--- src/rtl/student_sample_sequencer_pkg.sv ---
// Shared types for the FIR sample delay-line controller.
// Holds the sample type, sequencer state names and tap-index width helper.
package student_fir_pkg;

    localparam int SampleW = 16;

    typedef logic [SampleW-1:0] sample_t;

    typedef enum logic [1:0] {
        CLEAR = 2'd0,
        IDLE  = 2'd1,
        READ  = 2'd2,
        DRAIN = 2'd3
    } seq_state_e;

    // Tap index needs at least one bit even for a single-tap filter.
    function automatic int tap_idx_width(input int n);
        return (n <= 2) ? 1 : $clog2(n);
    endfunction

endpackage

--- src/rtl/student_sample_sequencer_if.sv ---
// Valid/ready sample handshake into the delay-line controller.
// master: producer drives valid/data; slave: controller drives ready.
interface student_sample_sequencer_if #(
    parameter int DataSize = 16
) ();

    logic                valid;
    logic                ready;
    logic [DataSize-1:0] data;

    modport master (
        output valid,
        output data,
        input  ready
    );

    modport slave (
        input  valid,
        input  data,
        output ready
    );

endinterface

--- src/rtl/student_sample_sequencer.sv ---
// FIR delay-line controller: writes each accepted sample to a circular
// pointer in an external dual-port RAM, then streams the NumTaps newest
// samples (newest first) with tap index and last flag; zero-fills the
// RAM after reset or on request.
// Ports: clk_i, rst_i (sync, active-high), clear_i, sample (slave
// handshake), RAM port A (ena/wea/addra/dia), RAM port B (enb/addrb/dob),
// tap stream (valid/data/idx/last), busy_o.
module student_sample_sequencer
    import student_fir_pkg::*;
#(
    parameter int AddrWidth = 10,
    parameter int DataSize  = 16,
    parameter int NumTaps   = 64,
    localparam int TapIdxW  = tap_idx_width(NumTaps)
) (
    input  logic                 clk_i,
    input  logic                 rst_i,
    input  logic                 clear_i,
    student_sample_sequencer_if.slave sample,
    output logic                 ram_ena_o,
    output logic                 ram_wea_o,
    output logic [AddrWidth-1:0] ram_addra_o,
    output logic [DataSize-1:0]  ram_dia_o,
    output logic                 ram_enb_o,
    output logic [AddrWidth-1:0] ram_addrb_o,
    input  logic [DataSize-1:0]  ram_dob_i,
    output logic                 tap_valid_o,
    output logic [DataSize-1:0]  tap_data_o,
    output logic [TapIdxW-1:0]   tap_idx_o,
    output logic                 tap_last_o,
    output logic                 busy_o
);

    localparam int Depth = 1 << AddrWidth;

    localparam logic [1:0] ST_CLEAR = CLEAR;
    localparam logic [1:0] ST_IDLE  = IDLE;
    localparam logic [1:0] ST_READ  = READ;
    localparam logic [1:0] ST_DRAIN = DRAIN;

    localparam logic [TapIdxW-1:0] KLast = TapIdxW'(NumTaps - 1);

    if (AddrWidth < 1 || AddrWidth > 30) begin : g_bad_aw
        $error("AddrWidth out of range");
    end

    if (NumTaps < 1 || NumTaps > Depth) begin : g_bad_taps
        $error("NumTaps must be within 1..2**AddrWidth");
    end

    logic [1:0]           state;
    logic [AddrWidth-1:0] wptr;
    logic [AddrWidth-1:0] clr_cnt;
    logic [TapIdxW-1:0]   rd_cnt;

    logic                 tap_valid_q;
    logic [TapIdxW-1:0]   tap_idx_q;
    logic                 tap_last_q;

    logic                 ready;
    logic                 rd_issue;
    logic                 rd_final;

    assign rd_issue = (state == ST_READ);
    assign rd_final = rd_issue && (rd_cnt == KLast);

    always_ff @(posedge clk_i) begin
        if (rst_i) begin
            state       <= ST_CLEAR;
            wptr        <= '0;
            clr_cnt     <= '0;
            rd_cnt      <= '0;
            tap_valid_q <= 1'b0;
            tap_idx_q   <= '0;
            tap_last_q  <= 1'b0;
        end else begin
            // Issue-cycle tap tags, aligned with the RAM's read latency.
            tap_valid_q <= rd_issue;
            tap_idx_q   <= rd_issue ? rd_cnt : '0;
            tap_last_q  <= rd_final;

            unique case (state)
                ST_CLEAR: begin
                    clr_cnt <= clr_cnt + AddrWidth'(1);
                    if (clr_cnt == '1) begin
                        state <= ST_IDLE;
                        wptr  <= '0;
                    end
                end
                ST_IDLE: begin
                    if (sample.valid) begin
                        state  <= ST_READ;
                        rd_cnt <= '0;
                    end else if (clear_i) begin
                        state   <= ST_CLEAR;
                        clr_cnt <= '0;
                    end
                end
                ST_READ: begin
                    if (rd_final) begin
                        state <= ST_DRAIN;
                    end else begin
                        rd_cnt <= rd_cnt + TapIdxW'(1);
                    end
                end
                ST_DRAIN: begin
                    wptr  <= wptr + AddrWidth'(1);
                    state <= ST_IDLE;
                end
                default: begin
                    state   <= ST_CLEAR;
                    clr_cnt <= '0;
                end
            endcase
        end
    end

    // All strobes are forced low while reset is held, so the external
    // RAM sees no stray write in the cycle reset is first asserted.
    always_comb begin
        ready       = 1'b0;
        ram_ena_o   = 1'b0;
        ram_wea_o   = 1'b0;
        ram_addra_o = '0;
        ram_dia_o   = '0;
        ram_enb_o   = 1'b0;
        ram_addrb_o = '0;
        if (!rst_i) begin
            unique case (state)
                ST_CLEAR: begin
                    ram_ena_o   = 1'b1;
                    ram_wea_o   = 1'b1;
                    ram_addra_o = clr_cnt;
                end
                ST_IDLE: begin
                    ready = 1'b1;
                    if (sample.valid) begin
                        ram_ena_o   = 1'b1;
                        ram_wea_o   = 1'b1;
                        ram_addra_o = wptr;
                        ram_dia_o   = sample.data;
                    end
                end
                ST_READ: begin
                    // Newest first; wraps to the top of the RAM.
                    ram_enb_o   = 1'b1;
                    ram_addrb_o = wptr - AddrWidth'(rd_cnt);
                end
                default: begin
                    ram_enb_o = 1'b0;
                end
            endcase
        end
    end

    assign sample.ready = ready;

    assign tap_valid_o = tap_valid_q && !rst_i;
    assign tap_idx_o   = rst_i ? '0 : tap_idx_q;
    assign tap_last_o  = tap_last_q && !rst_i;
    assign tap_data_o  = rst_i ? '0 : ram_dob_i;
    assign busy_o      = !rst_i && (state != ST_IDLE);

endmodule

--- src/flat_wrapper.sv ---
// flat-port wrapper written by rule: the top's interface ports become plain ports
module student_sample_sequencer_flat import student_fir_pkg::*;
#(
    parameter int AddrWidth = 10,
    parameter int DataSize  = 16,
    parameter int NumTaps   = 64,
    localparam int TapIdxW  = tap_idx_width(NumTaps)
)
  (clk_i, rst_i, clear_i, ram_ena_o, ram_wea_o, ram_addra_o, ram_dia_o, ram_enb_o, ram_addrb_o, ram_dob_i, tap_valid_o, tap_data_o, tap_idx_o, tap_last_o, busy_o, sample_valid, sample_data, sample_ready);
  student_sample_sequencer_if #(.DataSize(DataSize)) sample_i ();
  input  logic clk_i;
  input  logic rst_i;
  input  logic clear_i;
  output logic ram_ena_o;
  output logic ram_wea_o;
  output logic [AddrWidth-1:0] ram_addra_o;
  output logic [DataSize-1:0] ram_dia_o;
  output logic ram_enb_o;
  output logic [AddrWidth-1:0] ram_addrb_o;
  input  logic [DataSize-1:0] ram_dob_i;
  output logic tap_valid_o;
  output logic [DataSize-1:0] tap_data_o;
  output logic [TapIdxW-1:0] tap_idx_o;
  output logic tap_last_o;
  output logic busy_o;
  input wire logic [$bits(sample_i.valid)-1:0] sample_valid;
  input wire logic [$bits(sample_i.data)-1:0] sample_data;
  output wire logic [$bits(sample_i.ready)-1:0] sample_ready;
  assign sample_i.valid = sample_valid;
  assign sample_i.data = sample_data;
  assign sample_ready = sample_i.ready;
  student_sample_sequencer #(.AddrWidth(AddrWidth), .DataSize(DataSize), .NumTaps(NumTaps)) u_core (.clk_i(clk_i), .rst_i(rst_i), .clear_i(clear_i), .sample(sample_i), .ram_ena_o(ram_ena_o), .ram_wea_o(ram_wea_o), .ram_addra_o(ram_addra_o), .ram_dia_o(ram_dia_o), .ram_enb_o(ram_enb_o), .ram_addrb_o(ram_addrb_o), .ram_dob_i(ram_dob_i), .tap_valid_o(tap_valid_o), .tap_data_o(tap_data_o), .tap_idx_o(tap_idx_o), .tap_last_o(tap_last_o), .busy_o(busy_o));
endmodule
--- config.mk ---
export PLATFORM = ihp-sg13g2
export DESIGN_NAME = student_sample_sequencer_flat
export DESIGN_NICKNAME = d
export VERILOG_FILES = /design/src/rtl/student_sample_sequencer_pkg.sv /design/src/rtl/student_sample_sequencer_if.sv /design/src/rtl/student_sample_sequencer.sv /design/src/flat_wrapper.sv
export SDC_FILE = /design/constraint.sdc
export NUM_CORES = 1
export LEC_CHECK = 0
export BUFFER_PORTS_ARGS = -buffer_cell sg13g2_buf_4
export CORE_MARGIN = 25
export CORE_UTILIZATION = 56
export DETAILED_ROUTE_END_ITERATION = 12
export PLACE_DENSITY = 0.88
export SKIP_CTS_REPAIR_TIMING = 1
export SLEW_MARGIN = 20
export SYNTH_ARGS = -nofsm -noshare
export SYNTH_HDL_FRONTEND = slang
export SYNTH_SLANG_ARGS = --single-unit
--- constraint.sdc ---
create_clock -name clk_i -period 1.92 [get_ports clk_i]
set_clock_uncertainty 0.05 [all_clocks]
set_input_delay 0.192 -clock clk_i [delete_from_list [all_inputs] [get_ports clk_i]]
set_output_delay 0.192 -clock clk_i [all_outputs]
set_load 0.02 [all_outputs]
==> metrics.log <==
[metrics] ANT cells: 0
[metrics] slew margin rel.: between 80% and 90%
[metrics] TritonCTS clock tree: done
[metrics] max_cap viols: 0
[metrics] Core Area: 7845 sq um
[metrics] biggest fanout along the worst timing path: 6
[metrics] global routing usage on Metal3: between 10 and 15%
[metrics] core occupancy in the finished layout: about 82%
[metrics] combinational family with the most area after synthesis: simple AND/OR/NAND/NOR gates
[metrics] fraction of the mapped netlist area in compound gates: between 10% and 20%
[metrics] Initial Utilization: 58.79%
[metrics] routability cong.: just over 0.6
[metrics] total of warnings raised by yosys: 1
[metrics] synthesized instance count: 347
[metrics] total of buffers placed on input and output ports: 100
[metrics] peak supply drop: 3.155 mV
[metrics] Power Dens Cells: 234.9 nW/um^2
[metrics] number of slew-limit violations in the final report: 0
[metrics] post-synth top area share: 38.24%
[metrics] tap cell count: 0
[metrics] die span in x: 140.8 um
[metrics] GR Layer Usage Metal4: 0.04688%
[metrics] pin count of the biggest net entering global routing: 9
[metrics] Startpoint Class: flip-flop
[metrics] mean routed wirelength per cell: 24.48 um
[metrics] Largest delay share family, worst path: compound AO/OA/AOI/OAI gates
[metrics] number of max-fanout violations in the final report: 0
[metrics] final std cells w/o fill: roughly 500
[metrics] fraction of the mapped netlist area in simple logic gates: between 30% and 40%
[metrics] ports placed on the boundary: 101
[metrics] number of buffers on the longest clock path: 2
[metrics] type of element capturing the critical path: output pin
[metrics] flops & latches, synth: 36
[metrics] clock root buffer: sg13g2_buf_4
[metrics] number of distinct standard cells referenced by the synthesized netlist: 32
[metrics] total wire length after detailed routing: 12.26 mm
[metrics] GR Util Metal2: 21.99%
[metrics] synthesized area: 4612 sq um
[metrics] final-layout fill cell count: about 360
[metrics] global-route wire length before repair: 18.32 mm
[metrics] first-pass detailed-route iteration total: 5
[metrics] GRT Total Usage: roughly 8.4%
[metrics] Top cell by count, worst path: sg13g2_o21ai_1
[metrics] xor/xnor share of the synthesized area: 2.833%
[metrics] drc violations: 0
[metrics] Sum Neg Setup Slack: 0 ps
[metrics] Final #Nets: 535
[metrics] result of the run: complete, no violations
[metrics] Area Overhead vs Synth: 39.77%
[metrics] cells along the critical path: nor2b_1, o21ai_1, a22oi_1, o21ai_1, or3_1, a21oi_1, buf_4
[metrics] CTS buffer count: 9
[metrics] share of cell area taken by muxes after synthesis: 1.180%
[metrics] number of placement rows: 23
[metrics] number of placed cells counting well taps: 488
[metrics] biggest cell delay along the critical path: roughly 250 ps
[metrics] HPWL after detailed placement: 10.22 mm
[metrics] antenna viol nets, final: 0
[metrics] number of antenna violations at the first check in global routing: 0
[metrics] fraction of layout cells with a size suffix above 1: 22.95%
[metrics] clk sink count: 36
[metrics] share of the clock period used by the worst path after layout: between 90% and 100%
[metrics] RSZ-0062 raised after global routing: false
[metrics] clock slew at reported path FFs: 40 ps
[metrics] Critical Path RT: 1680 ps
[metrics] buffers and inverters on the worst path: 1
[metrics] final number of hold-violating endpoints: 0
[metrics] critical setup path kind: reg2out
[metrics] minimum clock period: 1741 ps
[metrics] Fmax achieved: 574.3 MHz
[metrics] cell at the slowest stage of the critical path: sg13g2_nor2b_1
[metrics] overall die area: approximately 20000 sq um
[metrics] via count of the first global-routing pass: around 2700
[metrics] transition time at the pin with the least slew margin: about 280 ps
[metrics] average cell area after synthesis: roughly 13 sq um
[metrics] Clock Latency Late Sink: 230 ps
[metrics] via count: ~2900
[metrics] leakage power of the design: 130.3 nW
[metrics] H-Tree Level Count: 3
[metrics] final setup violating endpoints: 0
[metrics] Die Span Y: 140.8 um
[metrics] worst hold path type: in2reg
[metrics] signal arrival time at the worst endpoint: 1500 ps
[metrics] gr ovfl total: 0
[metrics] share of synthesized area occupied by flip-flops and latches: a little under two fifths
[metrics] number of vias per cell after detailed routing: between 5 and 6
[metrics] most congested layer reported by global routing: Metal2
[metrics] starting DRC count in detailed routing: 251
[metrics] dominant cells by area after synthesis: sg13g2_dfrbpq_1 (38%), sg13g2_nor2_1 (7.4%), sg13g2_nor2b_1 (6.5%)
[metrics] post-synth top area cell: sg13g2_dfrbpq_1
-- cells in the final DEF, fill, tap and decap left out --
master | synthesis | layout
sg13g2_tiehi | 1 | 36
sg13g2_a21oi_1 | 27 | 27
sg13g2_inv_1 | 19 | 23
sg13g2_and2_1 | 28 | 28
sg13g2_nor2_2 | 2 | 2
sg13g2_a21o_1 | 2 | 2
sg13g2_nor4_1 | 3 | 3
sg13g2_nand2b_1 | 10 | 10
sg13g2_nor2b_1 | 33 | 33
sg13g2_a22oi_1 | 16 | 16
sg13g2_o21ai_1 | 26 | 26
sg13g2_a221oi_1 | 3 | 3
sg13g2_nand4_1 | 4 | 4
sg13g2_nand2_1 | 15 | 15
sg13g2_nand3b_1 | 3 | 3
sg13g2_or4_1 | 2 | 2
sg13g2_or2_1 | 4 | 4
sg13g2_and2_2 | 1 | 1
sg13g2_dfrbpq_1 | 36 | 36
sg13g2_xnor2_1 | 9 | 9
sg13g2_nand3_1 | 9 | 9
sg13g2_nor2_1 | 47 | 47
sg13g2_mux2_1 | 3 | 3
sg13g2_buf_1 | 15 | 28
sg13g2_inv_2 | 2 | 2
sg13g2_nor3_1 | 15 | 15
sg13g2_buf_4 | 2 | 109
sg13g2_or3_1 | 1 | 1
sg13g2_and3_1 | 3 | 3
sg13g2_and3_2 | 1 | 1
-- report_power, final --
part / internal (mW) / switching (mW) / total, mW
clock network: 0.178 / 0.186 / 0.364
logic: 0.0704 / 0.0588 / 0.129
registers: 1.02 / 0.00455 / 1.02
total: 1.26 / 0.249 / 1.51
-- metrics by stage --
| stage | worst slack, ps | area [sq um] | power [mW] | hold slack, ps |
|---|---|---|---|---|
| after floorplan | 459.0 | 4866 | 1.084 | 234.4 |
| after global placement | 473.6 | 6294 | 1.159 | 260.8 |
| after detailed placement | 442.5 | 6294 | 1.162 | 263.2 |
| after CTS | 185.3 | 6447 | 1.523 | 64.16 |
| after global routing | 32.38 | 6447 | 1.566 | 53.94 |
| final | 178.9 | 6447 | 1.514 | 75.74 |
-- flip-flops by register name, indices dropped and copies added (netlist names) --
| register | cells |
|---|---|
| u_core.rd_cnt | 6 |
| u_core.state | 2 |
| u_core.clr_cnt | 10 |
| u_core.tap_valid_q | 1 |
| u_core.tap_idx_q | 6 |
| u_core.tap_last_q | 1 |
| u_core.wptr | 10 |
-- final timing paths --
check / slack, ps / startpoint / end / cells after the start
worst max-delay path: 180 / u_core.rd_cnt[4] / ram_addrb_o[9] / 7
worst min-delay path: 80 / rst_i / u_core.clr_cnt[2] / 2
worst max register to register: 420 / u_core.wptr[0] / u_core.wptr[9] / 7
worst min register to register: 280 / u_core.clr_cnt[9] / u_core.clr_cnt[9] / 1
-- worst register-to-register path, stage delays in order (launching register included) --
cell and delay [ps]:
sg13g2_dfrbpq_1 210, sg13g2_buf_1 150, sg13g2_and3_1 170, sg13g2_and2_2 140
sg13g2_and3_2 170, sg13g2_nand4_1 190, sg13g2_or2_1 170, sg13g2_mux2_1 140
-- cell families after synthesis --
logic type	count (synthesis)
AOI/OAI and AO/OA	74
DFF	36
xor gates and xnor gates	9
and+or+nand+nor	181
other	1
muxes	3
buffers and inverters	43
-- cell type report --
type	instances	area, sq um	share of cell area (%)
clock buffer	9	130.6	2.026
clock inverter	4	21.77	0.3377
inverter	21	117.9	1.829
multi-input combinational	267	2497	38.73
sequential	36	1764	27.36
tie	36	261.3	4.053
timing repair buffer	128	1655	25.67
-- synth_stat cells (all sizes together) --
master	instances
mux2	3
o21ai	26
a21o	2
nor2b	33
nand4	4
or2	4
a22oi	16
a221oi	3
nor4	3
nand3b	3
inv	21
tiehi	1
dfrbpq	36
nor3	15
nor2	49
or3	1
xnor2	9
nand3	9
or4	2
nand2b	10
and2	29
a21oi	27
nand2	15
and3	4
buf	22
-- layer usage --
layer   part of all wire, %  up-vias  wire (um)
Metal3                   43      115       5313
Metal5                    0        -          0
Metal4                  3.7        0        455
Metal2                   53     1289       6492
Metal1                    -     1459          -
No activity file was read; power rests on OpenSTA's default activity.
